File: src/rtl/cpu_mem_responder_pkg.sv
// Shared definitions for the RISC CPU slice: opcodes, controller states,
// and the memory responder's widths, I/O address and state encoding.
package cpu_mem_responder_pkg;

    typedef enum logic [2:0] {
        OP_HLT,
        OP_SKZ,
        OP_ADD,
        OP_AND,
        OP_XOR,
        OP_LDA,
        OP_STO,
        OP_JMP
    } opcode_t;

    typedef enum logic [2:0] {
        CTL_INST_ADDR,
        CTL_INST_FETCH,
        CTL_INST_LOAD,
        CTL_IDLE,
        CTL_OP_ADDR,
        CTL_OP_FETCH,
        CTL_ALU_OP,
        CTL_STORE
    } ctl_state_t;

    localparam int RSP_AW    = 5;
    localparam int RSP_DW    = 8;
    localparam int RSP_DEPTH = 32;

    localparam logic [RSP_AW-1:0] RSP_IO_ADDR = 5'h1F;

    typedef enum logic [1:0] {
        RSP_IDLE,
        RSP_READ,
        RSP_WRITE
    } rsp_state_t;

endpackage

File: src/rtl/cpu_mem_responder_mem_array_1r1w.sv
// Word RAM: synchronous single write port, combinational read port.
// Contents are never reset.
module mem_array_1r1w #(
    parameter int AW    = 5,
    parameter int DW    = 8,
    parameter int DEPTH = 32
) (
    input  logic          clk,
    input  logic          we,
    input  logic [AW-1:0] waddr,
    input  logic [DW-1:0] wdata,
    input  logic [AW-1:0] raddr,
    output logic [DW-1:0] rdata
);

    logic [DW-1:0] mem [DEPTH];

    always_ff @(posedge clk) begin
        if (we) begin
            mem[waddr] <= wdata;
        end
    end

    assign rdata = mem[raddr];

endmodule

File: src/rtl/cpu_mem_responder.sv
// Memory-side responder for the CPU bus: registered reads, edge-committed
// writes, one memory-mapped output register and a RAM preload port.
module cpu_mem_responder
    import cpu_mem_responder_pkg::*;
#(
    parameter int            AW      = RSP_AW,
    parameter int            DW      = RSP_DW,
    parameter int            DEPTH   = RSP_DEPTH,
    parameter logic [AW-1:0] IO_ADDR = RSP_IO_ADDR
) (
    input  logic          clk,
    input  logic          rst,
    input  logic [AW-1:0] addr,
    input  logic          rd,
    input  logic          wr,
    input  logic          data_e,
    input  logic [DW-1:0] wdata,
    output logic [DW-1:0] rdata,
    output logic          rdata_valid,
    output logic [DW-1:0] io_out,
    output logic          io_strobe,
    output logic          prot_err,
    input  logic          ld_we,
    input  logic [AW-1:0] ld_addr,
    input  logic [DW-1:0] ld_data,
    output logic          ld_stall
);

    rsp_state_t state_q;
    rsp_state_t state_d;

    logic          is_io;
    logic          rd_ok;
    logic          cpu_io_we;
    logic          cpu_mem_we;
    logic          ld_ok;
    logic          ld_io_we;
    logic          ld_mem_we;
    logic          viol;
    logic          mem_we;
    logic [AW-1:0] mem_waddr;
    logic [DW-1:0] mem_wdata;
    logic [DW-1:0] mem_rdata;

    // A write always wins over a read; the read is simply dropped.
    always_comb begin
        state_d = RSP_IDLE;
        priority case (1'b1)
            wr:      state_d = RSP_WRITE;
            rd:      state_d = RSP_READ;
            default: state_d = RSP_IDLE;
        endcase
    end

    always_comb begin
        is_io      = (addr == IO_ADDR);
        rd_ok      = rd & ~wr;
        cpu_io_we  = wr & data_e & is_io;
        cpu_mem_we = wr & data_e & ~is_io;
        viol       = (wr ^ data_e) | (rd & wr);
        ld_stall   = ld_we & (rd | wr | data_e);
        ld_ok      = ld_we & ~ld_stall;
        ld_io_we   = ld_ok & (ld_addr == IO_ADDR);
        ld_mem_we  = ld_ok & (ld_addr != IO_ADDR);
    end

    // The loader only gets the port when the CPU bus is quiet.
    always_comb begin
        mem_we    = cpu_mem_we | ld_mem_we;
        mem_waddr = ld_addr;
        mem_wdata = ld_data;
        if (cpu_mem_we) begin
            mem_waddr = addr;
            mem_wdata = wdata;
        end
    end

    mem_array_1r1w #(
        .AW    (AW),
        .DW    (DW),
        .DEPTH (DEPTH)
    ) u_mem (
        .clk   (clk),
        .we    (mem_we),
        .waddr (mem_waddr),
        .wdata (mem_wdata),
        .raddr (addr),
        .rdata (mem_rdata)
    );

    always_ff @(posedge clk or posedge rst) begin
        if (rst) begin
            state_q   <= RSP_IDLE;
            rdata     <= '0;
            io_out    <= '0;
            io_strobe <= 1'b0;
            prot_err  <= 1'b0;
        end else begin
            state_q   <= state_d;
            io_strobe <= cpu_io_we;
            if (rd_ok) begin
                rdata <= is_io ? io_out : mem_rdata;
            end
            if (cpu_io_we) begin
                io_out <= wdata;
            end else if (ld_io_we) begin
                io_out <= ld_data;
            end
            if (viol) begin
                prot_err <= 1'b1;
            end
        end
    end

    // READ is entered exactly on edges that sampled a clean read.
    assign rdata_valid = (state_q == RSP_READ);

endmodule
File: config.mk
export PLATFORM = asap7
export DESIGN_NAME = cpu_mem_responder
export DESIGN_NICKNAME = d
export VERILOG_FILES = /design/src/rtl/cpu_mem_responder_pkg.sv /design/src/rtl/cpu_mem_responder_mem_array_1r1w.sv /design/src/rtl/cpu_mem_responder.sv
export SDC_FILE = /design/constraint.sdc
export NUM_CORES = 1
export LEC_CHECK = 0
export ABC_AREA = 1
export BUFFER_PORTS_ARGS = -buffer_cell BUFx2_ASAP7_75t_R
export CAP_MARGIN = 20
export CORE_MARGIN = 1
export CORE_UTILIZATION = 63
export CORNER = BC
export CTS_CLUSTER_DIAMETER = 8
export CTS_CLUSTER_SIZE = 20
export DETAILED_ROUTE_END_ITERATION = 8
export GPL_TIMING_DRIVEN = 0
export PLACE_DENSITY_LB_ADDON = 0.3
export SLEW_MARGIN = 20
export SYNTH_ARGS = -nofsm -noshare
export SYNTH_HDL_FRONTEND = slang
export SYNTH_SLANG_ARGS = --single-unit
File: constraint.sdc
# times in ps, capacitances in fF
create_clock -name clk -period 280 [get_ports clk]
set_input_delay 28 -clock clk [delete_from_list [all_inputs] [get_ports clk]]
set_output_delay 28 -clock clk [all_outputs]
set_load 0.5 [all_outputs]
==> results_dict.tcl, run 1 <==
set metrics [dict create \
    status "completed" \
    core_um2 393 \
    cellLeakagePower_nw 154 \
    startpoint_type "input pin" \
    postCtsSetupRepairBufs 0 \
    hold_end "io_out[0]$_DFFE_PP0P_" \
    overflow 0 \
    cts_tree "done" \
    cts_buffers 23 \
    syn_area_um2 252 \
    comb_power_share_pct 31.0 \
    fin_crit_ps 263 \
    final_cells 2330 \
    slew-limit-headroom_pct 60.2 \
    area_growth_pct 7.88 \
    power_frac_seq_pct 45.7 \
    yosys-top-cells-area "DFFHQNx1 (29%), OAI21x1 (19%), NAND3x1 (12%)" \
    netlist.area_leader.share_pct 28.7 \
    vias 18702 \
    layout-drive-gt1-share_pct 16.0 \
    ys_warn_count 2 \
    routed-wl-m3_um 3290 \
    crit_type "input pin to register" \
    clk_latency_ps 79 \
    portBuffers 45 \
    synth_cell_types 31 \
    ant_nets 0 \
    route.detailed.drc 0 \
    hold_viol 0 \
    clock_power_share_pct 23.3 \
    fillers 1985 \
    fmax_mhz 3800 \
    nets 2200 \
    ys_seq_elements 268 \
    setup_ws_ps 16.6 \
    final-max-slew-violation-count 0 \
    dp_slack_ps -18.9 \
    cp.arrival_ps 327 \
    hpwl_um 5030 \
    top_layer "M7" \
    pwr_density_cell_mw_per_mm2 17400 \
    ctsResizeCount 0 \
    hold_depth 4 \
    setup_viol 0 \
    peakVddDrop_uv 7170 \
    synth_seq_area_share_pct 31.7 \
    grt_pass1_wl_um 9970 \
    track_usage_pct 17.1 \
    switchingPower_mw 1.78 \
    initial_core_util_pct 64.2 \
    cp.required_ps 344 \
    rr_startpoint "u_mem.mem[3][1]$_DFFE_PP_" \
    fin_crit_sh_pct 94.1 \
    routed_wl_um 6940 \
    avgSynthCellArea_um2 0.124 \
    reg2regPathDepth 9 \
    gp_congestion 0.680 \
    hp-class "input pin to register" \
    die_w_um 22.0 \
    rr_endpoint "rdata[1]$_DFFE_PP0P_" \
    path_max_fanout 10 \
    drv_cap 0 \
    clk_pin_slew_ps 18 \
    rsz0062_at_grt "no" \
    grt_pass1_vias 16230 \
    std_cell_rows 73 \
    reg2reg_slack_ps 111 \
    fp.dieArea_um2 484 \
    hold_start "wdata[0]" \
    dp.cells 2240 \
    vias_per_cell 8.03 \
    tightest_slew_ps 127 \
    drt_first_pass_iters 4 \
    antenna_cells 0 \
    grt_max_degree 21 \
    drt_iter0_markers 361 \
    final_core_util_pct 69.2 \
    synth_area_leader_cell "DFFHQNx1" \
    drt-wirelength-per-cell_um 2.98 \
    clockBufferDepth 3 \
    crit_path_end_kind "register" \
    htreeDepth 1 \
    ios 52 \
    netlist_instances 2029 \
    internal_power_mw 2.94 \
    m2_length_um 2270 \
    fin_worst_skew_ps 7.90 \
    clock-root-buffer "BUFx4" \
    wl_m4_um 1160 \
    die_y_um 22.0 \
    swShare_pct 37.7 \
    clkSinkCount 268 \
]
## registers in the layout (all words and copies together) (netlist names)
register and flops:
prot_err 1, state_q 2, u_mem.mem 248, rdata 8
io_out 8, io_strobe 1
## layout make-up
type / instances / area (um^2) / area share [%]
well taps: 146 / 4.26 / 1.57
plain buffers: 175 / 14.0 / 5.15
clock inverters: 14 / 3.11 / 1.14
tie cells: 20 / 0.875 / 0.322
flip-flops and latches: 268 / 79.9 / 29.4
inverters: 310 / 13.6 / 5.02
clock buffers: 27 / 4.67 / 1.72
repair buffers: 95 / 7.00 / 2.57
multi-input cells: 1275 / 144 / 53.1
## power by group through the flow
| stage | combinational (mW) | sequential, mW | clock, mW |
|---|---|---|---|
| 6_report | 1.46 | 2.16 | 1.10 |
| 5_1_grt | 1.51 | 2.17 | 1.13 |
| 4_1_cts | 1.44 | 2.15 | 1.09 |
| 3_5_place_dp | 1.41 | 2.20 | 0 |
| 3_3_place_gp | 1.39 | 2.20 | 0 |
| 2_1_floorplan | 1.22 | 2.18 | 0 |
## cells in the mapped netlist, drive strengths merged
| library cell | count |
|---|---|
| OR4 | 1 |
| NOR3 | 9 |
| AND2 | 5 |
| BUF | 175 |
| AO22 | 1 |
| NAND3 | 190 |
| NAND2 | 263 |
| AOI211 | 4 |
| TIEHI | 1 |
| AO221 | 5 |
| OA21 | 17 |
| DFFHQN | 248 |
| AOI22 | 2 |
| OR3 | 3 |
| NOR2 | 174 |
| AOI21 | 136 |
| AND3 | 17 |
| DFFASRHQN | 20 |
| INV | 310 |
| OAI21 | 416 |
| AO21 | 32 |
## kinds of logic after synthesis
logic type / synth area share (%)
AOI/OAI and AO/OA: 28.1
buffers and inverters: 11.0
DFF: 31.7
other: 0.0174
and+or+nand+nor: 29.2
## through the flow
step	hold slack [ps]	TNS (ps)	instance area, um^2	total power, mW
3_5_place_dp	30.6	-2024	261	3.62
5_1_grt	0.458	0	272	4.81
3_3_place_gp	30.5	-1701	260	3.59
4_1_cts	0.144	0	272	4.69
6_report	1.06	0	272	4.72
2_1_floorplan	18.0	0	253	3.40
## metal layers
metal  global-route usage [%]  vias up
M7                     0.0349        -
M4                       5.91      146
M6                          0        2
M3                       34.2     1683
M5                       3.70        8
M1                          -     6720
M2                       39.5    10143
## repair_timing
action	in CTS	in global routing
endpoints found under the hold margin	35	0
setup endpoints to repair	0	0
hold buffers	49	0
## critical path, stage by stage
cell and delay [ps]:
BUFx2 11, BUFx2 12, BUFx2 12, BUFx2 13, BUFx3 19, AND2x4 23
OAI21x1 18, OAI21x1 24, NAND2x1 21, NOR2x1 12, INVx1 50, BUFx2 48
OAI21x1 13, NAND2x1 11
## worst max-delay path by stage
| stage | cells past startpoint | to | slack, ps | from |
|---|---|---|---|---|
| 5_1_grt | 16 | u_mem.mem[30][3]$_DFFE_PP_ | 16 | wr |
| 3_5_place_dp | 13 | u_mem.mem[30][3]$_DFFE_PP_ | -19 | wr |
| 2_1_floorplan | 9 | u_mem.mem[30][2]$_DFFE_PP_ | 24 | addr[1] |
| 3_3_place_gp | 13 | u_mem.mem[30][3]$_DFFE_PP_ | -18 | wr |
| 4_1_cts | 15 | u_mem.mem[29][3]$_DFFE_PP_ | 27 | wr |
| 6_report | 14 | u_mem.mem[18][1]$_DFFE_PP_ | 17 | wr |
## placed cells by master (no fill, tap or decap), types with 2 or more instances in the layout
cell and n:
OA21x2 17, DFFASRHQNx1 20, INVx5 4, NOR2x2 2, AND3x1 17, CKINVDCx5p33 2
AO21x1 32, BUFx2 210, OR3x1 3, NAND3x2 3, INVx3 4, AND2x2 3
NOR3x1 8, INVx1 307, TIEHIx1 20, NAND2x2 8, AOI21x1 136, NAND3x1 187
NAND2x1 255, BUFx3 50, BUFx4 3, AO221x1 5, OAI21x1 416, BUFx5 2
BUFx4f 5, BUFx8 22, DFFHQNx1 248, CKINVDCx6p67 2, AOI22x1 2, AND2x4 2
BUFx6f 4, NOR2x1 172, AOI211x1 4
No activity file was read; power rests on OpenSTA's default activity.
==> inputs of run 2 (changes only) <==
CELL_PAD_IN_SITES_DETAIL_PLACEMENT = 1   (was default)
CELL_PAD_IN_SITES_GLOBAL_PLACEMENT = 1   (was default)
CORE_UTILIZATION = 50   (was 63)
SYNTH_HIERARCHICAL = 1   (was default)
SYNTH_MINIMUM_KEEP_SIZE = 0   (was default)
==> run 2 against run 1 <==
  * Critical path depth grew 1
  * Via count decreased by 13%
  * Highest routed layer is now M5
  * Die area is 11% higher
  * Count of clock-buffer cells in the layout grew 2
  * Worst setup slack improved by 5.2 ps
  * Sequential cell count grew 8
  * Synthesized cell count is 8.0% lower
  * Utilization shrank 14 points
==> results_dict.tcl, run 2 <==
set metrics [dict create \
    clk_latency_ps 78 \
    clk_pin_slew_ps 17 \
    cp.arrival_ps 325 \
    cpPeakStageDelay_ps 32 \
    die_y_um 23.2 \
    portBuffers 51 \
    clock-root-buffer "BUFx4" \
    critical-path-top-delay-family "buffers and inverters" \
    rr_startpoint "u_mem/mem[9][4]$_DFFE_PP_" \
    fin_worst_skew_ps 4.86 \
    syn_area_um2 224 \
    hold_viol 0 \
    hold_start "rd" \
    path_max_fanout 10 \
    m2_usage_pct 31.3 \
    cts_buffers 26 \
    pwr_density_cell_mw_per_mm2 18700 \
    internal_power_mw 3.07 \
    std_cell_rows 78 \
    grtUsagem3_pct 30.5 \
    startpoint_type "input pin" \
    layout-drive-gt1-share_pct 18.7 \
    grt-busiest-layer "M2" \
    fp.dieArea_um2 538 \
    largest_reg_flops 256 \
    clock_power_share_pct 27.2 \
    grt_pass1_wl_um 9010 \
    yosys-top-cells-area "DFFHQNx1 (33%), NOR2x1 (11%), AO21x1 (10%)" \
    cp.required_ps 346 \
    synth_cell_types 33 \
    crit_buf_inv 8 \
    cts_tree "done" \
    nets 2055 \
    yosys.cell_count.top_type "INVx1" \
    slew-limit-headroom_pct 57.6 \
    rr_endpoint "rdata[4]$_DFFE_PP0P_" \
    route.detailed.drc 0 \
    cellLeakagePower_nw 152 \
    vias 16240 \
    ctsResizeCount 0 \
    clkSinkCount 276 \
    crit_path_end_kind "register" \
    final-max-slew-violation-count 0 \
    synth_area_leader_cell "DFFHQNx1" \
    hold_end "rdata[3]$_DFFE_PP0P_" \
    setup_ws_ps 21.8 \
    switchingPower_mw 1.55 \
    synth_seq_area_share_pct 36.6 \
    top_register "u_mem/mem" \
    setup_viol 0 \
    drv_cap 0 \
    synth_flop_cell "DFFHQNx1" \
    largestRegisters "u_mem/mem: 256 flops, io_out: 8 flops, rdata: 8 flops" \
    drt_first_pass_iters 4 \
    grt_max_degree 21 \
    track_usage_pct 13.8 \
    crit_chain "BUFx2 > BUFx2 > BUFx2 > BUFx2 > AND2x4 > INVx4 > NOR2x2 > BUFx4f > AO21x1 > INVx2 > AND3x4 > NAND2x2 > BUFx3 > NAND2x1 > OA21x2" \
    initial_core_util_pct 50.5 \
    async_reset_ff_share_pct 7.25 \
    rsz0062_at_grt "no" \
    drt_iter0_markers 234 \
    hold_depth 6 \
    gp_congestion 0.587 \
    reg2reg_slack_ps 118 \
    ys_warn_count 33 \
    avgSynthCellArea_um2 0.120 \
    ios 52 \
    dp_slack_ps -22.4 \
    cts_hold_buf 59 \
    grt_pass1_vias 15208 \
    reg2regPathDepth 8 \
    peakVddDrop_uv 8940 \
    drt-wirelength-per-cell_um 2.80 \
    p_total_mw 4.63 \
    core_um2 445 \
    vias_per_cell 7.39 \
    clockBufferDepth 3 \
    hp-class "input pin to register" \
    ys_seq_elements 276 \
    netlist.area_leader.share_pct 33.3 \
    power_frac_seq_pct 45.8 \
    tightest_slew_ps 136 \
    antenna_cells 0 \
    ant_nets 0 \
    swShare_pct 33.6 \
    grtUsagem4_pct 2.34 \
    routed_wl_um 6160 \
    most-common-layout-cells "INVx1 (284), NOR2x1 (281), AO21x1 (261)" \
    crit_top_cell "BUFx2" \
    critPathSlowestCell "AO21x1" \
    postCtsSetupRepairBufs 0 \
    area_growth_pct 10.1 \
    fmax_mhz 3870 \
    final_common_cell "INVx1" \
    synth_common_cells "INVx1 (284), NOR2x1 (281), AO21x1 (261)" \
    crit_type "input pin to register" \
    hpwl_um 4320 \
    status "completed" \
    fin_crit_ps 258 \
    overflow 0 \
    die_w_um 23.2 \
    fin_crit_sh_pct 92.2 \
    netlist_instances 1866 \
    comb_power_share_pct 27.1 \
    htreeDepth 1 \
]
## run 2: cell count changes in the layout (fill, tap and decap cells not counted), sizes merged, moves of 38 or more
| cell | delta |
|---|---|
| NAND3 | -177 |
| NOR2 | +121 |
| NAND2 | +38 |
| BUF | -41 |
| OAI21 | -315 |
| AO21 | +229 |
## run 2: cells by family (layout without fill, tap and decap cells)
group,after synthesis,after routing,share of synthesized area [%]
flip-flops,276,276,36.6
AO/OA/AOI/OAI,538,538,24.6
buffers and inverters,412,569,11.4
other,1,20,0.0195
AND/OR/NAND/NOR,639,639,27.4
## run 2: worst max-delay path by stage
stage | from | endpoint | slack [ps] | cells after the start
2_1_floorplan | addr[1] | u_mem/mem[31][5]$_DFFE_PP_ | 32 | 10
3_3_place_gp | addr[1] | u_mem/mem[31][5]$_DFFE_PP_ | -20 | 11
3_5_place_dp | addr[3] | u_mem/mem[31][5]$_DFFE_PP_ | -22 | 11
4_1_cts | wr | u_mem/mem[4][3]$_DFFE_PP_ | 37 | 15
5_1_grt | wr | u_mem/mem[4][3]$_DFFE_PP_ | 25 | 15
6_report | wr | u_mem/mem[4][3]$_DFFE_PP_ | 22 | 15
## run 2: layer usage
metal  routed length (um)  up-vias  share of wire, %
M1                      -     6076                 -
M3                   3200      901                52
M7                      0        -                 0
M5                    144        0               2.3
M6                      0        0                 0
M4                    552      124               9.0
M2                   2270     9139                37
## run 2: worst min-delay path, delay by kind of cell
kind	cells	cell delay [ps]
AOI/OAI and AO/OA	2	15
buffers and inverters	3	33
and+or+nand+nor	1	17
## run 2: area by class of cell
cell class / count / area, um^2
buffer: 117 / 12.3
clock buffer: 29 / 5.18
clock inverter: 18 / 4.08
fill: 3242 / 198
inverter: 295 / 13.2
multi-input combinational: 1177 / 117
sequential: 276 / 82.2
tap: 156 / 4.55
tie: 20 / 0.875
timing repair buffer: 110 / 8.02
## run 2: per-stage QoR
stage / cell area, um^2 / cells / hold slack [ps] / util [%] / setup TNS, ps
after global routing: 247 / 2198 / 0.393 / 55.6 / 0
after global placement: 234 / 2092 / 37.5 / 52.5 / -2594
final: 247 / 2198 / 2.56 / 55.6 / 0
after detailed placement: 234 / 2092 / 37.9 / 52.5 / -3046
after CTS: 247 / 2198 / 0.265 / 55.6 / 0
after floorplan: 225 / 1885 / 18.0 / - / 0
## run 2: power by group through the flow
stage	Clock, mW	Sequential [mW]	Combinational [mW]
after floorplan	0	2.16	1.04
after global placement	0	2.17	1.19
after detailed placement	0	2.17	1.21
after CTS	1.26	2.12	1.24
after global routing	1.31	2.13	1.30
final	1.26	2.12	1.25
==> inputs of run 3 (changes only) <==
BUFFER_PORTS_ARGS = -buffer_cell BUFx4_ASAP7_75t_R   (was -buffer_cell BUFx2_ASAP7_75t_R)
REMOVE_ABC_BUFFERS = 1   (was default)
==> run 3 against run 2 <==
  * The run now ends with setup timing unresolved
  * Total power down 4.8%
  * Cell count down 3.6%
  * Non-clock buffer count down 78
  * Utilization down 1.2 points
  * Critical endpoint is now rdata[1]$_DFFE_PP0P_
  * Largest power group unchanged
==> results_dict.tcl, run 3 (same netlist as run 2, synthesis figures left out) <==
set metrics [dict create \
    largest_reg_flops 256 \
    drt_first_pass_iters 4 \
    critPathSlowestCell "CKINVDCx10" \
    comb_power_share_pct 27.8 \
    cp.required_ps 337 \
    fin_crit_ps 292 \
    layout-drive-gt1-share_pct 16.1 \
    hold_end "u_mem/mem[1][6]$_DFFE_PP_" \
    drt_iter0_markers 250 \
    rr_startpoint "u_mem/mem[0][1]$_DFFE_PP_" \
    die_y_um 23.2 \
    top_register "u_mem/mem" \
    internal_power_mw 3.02 \
    largestRegisters "u_mem/mem: 256 flops, io_out: 8 flops, rdata: 8 flops" \
    fmax_mhz 3430 \
    reg2regPathDepth 9 \
    die_w_um 23.2 \
    track_usage_pct 10.9 \
    final_common_cell "NOR2x1" \
    cp.arrival_ps 349 \
    reg2reg_slack_ps 114 \
    wl_m4_um 358 \
    hpwl_um 2930 \
    clock-root-buffer "BUFx4" \
    final_core_util_pct 54.4 \
    clockBufferDepth 3 \
    grt_max_degree 73 \
    route.detailed.drc 0 \
    portBuffers 51 \
    hold_start "wdata[6]" \
    core_um2 445 \
    setup_viol 38 \
    crit_top_cell "OAI21x1" \
    clock_power_share_pct 24.2 \
    ant_nets 0 \
    cts_tree "done" \
    grt_pass1_wl_um 7510 \
    hold_viol 0 \
    cts_buffers 22 \
    initial_core_util_pct 50.5 \
    hold_depth 4 \
    clk_pin_slew_ps 16 \
    setup_ws_ps -11.8 \
    fp.dieArea_um2 538 \
    vias 15057 \
    pwr_density_cell_mw_per_mm2 18200 \
    cellLeakagePower_nw 149 \
    htreeDepth 1 \
    drt-wirelength-per-cell_um 2.37 \
    fin_crit_sh_pct 104 \
    violations "setup timing" \
    m2_length_um 2000 \
    nets 1979 \
    antenna_cells 0 \
    startpoint_type "input pin" \
    critical-path-top-delay-family "buffers and inverters" \
    slew-limit-headroom_pct 33.6 \
    vias_per_cell 7.11 \
    peakVddDrop_uv 5110 \
    swShare_pct 31.4 \
    switchingPower_mw 1.38 \
    ios 52 \
    most-common-layout-cells "NOR2x1 (281), INVx1 (275), NAND2x1 (261)" \
    routed_wl_um 5020 \
    final-max-slew-violation-count 0 \
    rr_endpoint "rdata[1]$_DFFE_PP0P_" \
    crit_buf_inv 2 \
    clk_latency_ps 77 \
    fin_setup_tns_ps -99.3 \
    gp_congestion 0.538 \
    crit_type "input pin to register" \
    routed-wl-m3_um 2600 \
    drv_cap 0 \
    crit_chain "BUFx8 > CKINVDCx10 > OAI21x1 > NOR2x1 > OAI21x1 > AOI21x1 > OAI21x1 > NAND2x2 > NOR2x1 > OAI22x1" \
    overflow 0 \
    dp_slack_ps -195 \
    path_max_fanout 72 \
    clkSinkCount 276 \
    area_growth_pct 7.75 \
    fin_worst_skew_ps 5.59 \
    power_frac_seq_pct 48.0 \
    cpPeakStageDelay_ps 70 \
    tightest_slew_ps 213 \
    crit_path_end_kind "register" \
    hp-class "input pin to register" \
    status "finished with violations" \
    std_cell_rows 78 \
    grt_pass1_vias 14303 \
    hold_ws_ps 7.40 \
]
==> run 3: cell count changes in the layout (fill, tap and decap cells not counted), moves of 5 or more <==
cell | before | now
AND3x1 | 5 | 0
BUFx2 | 147 | 56
BUFx3 | 35 | 19
BUFx4 | 5 | 52
BUFx4f | 13 | 1
INVx1 | 284 | 275
INVx3 | 0 | 5
NAND2x1 | 256 | 261
==> run 3: worst max-delay path by stage <==
stage,start,end,slack (ps),cells past startpoint
finish,addr[1],rdata[1]$_DFFE_PP0P_,-12,10
global route,addr[1],rdata[4]$_DFFE_PP0P_,-11,10
CTS,addr[1],rdata[5]$_DFFE_PP0P_,4,10
detailed placement,addr[1],u_mem/mem[28][2]$_DFFE_PP_,-195,11
global placement,addr[0],u_mem/mem[29][5]$_DFFE_PP_,-249,9
floorplan,addr[1],u_mem/mem[12][0]$_DFFE_PP_,-10,10
==> run 3: layer usage <==
metal  vias up  part of all wire, %  track usage [%]
M1        5926                    -                -
M2        8550                   40             25.1
M3         537                   52             24.2
M4          44                  7.1             1.87
M5           0                  1.2             1.50
M6           0                    0                0
M7           -                    0                0
==> run 3: per-stage QoR <==
stage               cell area (um^2)  power [mW]  cells
detailed placement               225        3.35   1983
finish                           242        4.41   2119
global route                     242        4.52   2119
floorplan                        213        3.13   1768
global placement                 223        3.32   1975
CTS                              237        4.39   2080
==> run 3: area by class of cell <==
type / count / area [um^2]
Inverter: 295 / 13.8
Sequential cell: 276 / 82.2
Tie cell: 20 / 0.875
Clock buffer: 32 / 5.19
Fill cell: 3168 / 203
Timing Repair Buffer: 149 / 15.8
Tap cell: 156 / 4.55
Clock inverter: 8 / 1.55
Multi-Input combinational cell: 1183 / 118
==> run 3: worst register-to-register path, delay by kind of cell (launching register included) <==
kind                   cells  stage delay [ps]
AO/OA/AOI/OAI              5               71
flip-flops                 1               35
AND/OR/NAND/NOR            3               33
buffers and inverters      1               11
==> run 3: power by group through the flow <==
stage / Combinational, mW / Sequential (mW) / Clock (mW)
finish: 1.22 / 2.12 / 1.06
global route: 1.28 / 2.13 / 1.11
CTS: 1.20 / 2.12 / 1.07
detailed placement: 1.17 / 2.17 / 0
global placement: 1.15 / 2.17 / 0
floorplan: 0.967 / 2.16 / 0
==> run 3: repair_timing <==
item	4_1_cts	5_1_grt
setup endpoints to repair	264	264
hold buffers	49	0
gates resized for setup	21	22
pin swaps	13	30
endpoints found under the hold margin	52	0
setup buffers	8	32
gates cloned	0	7
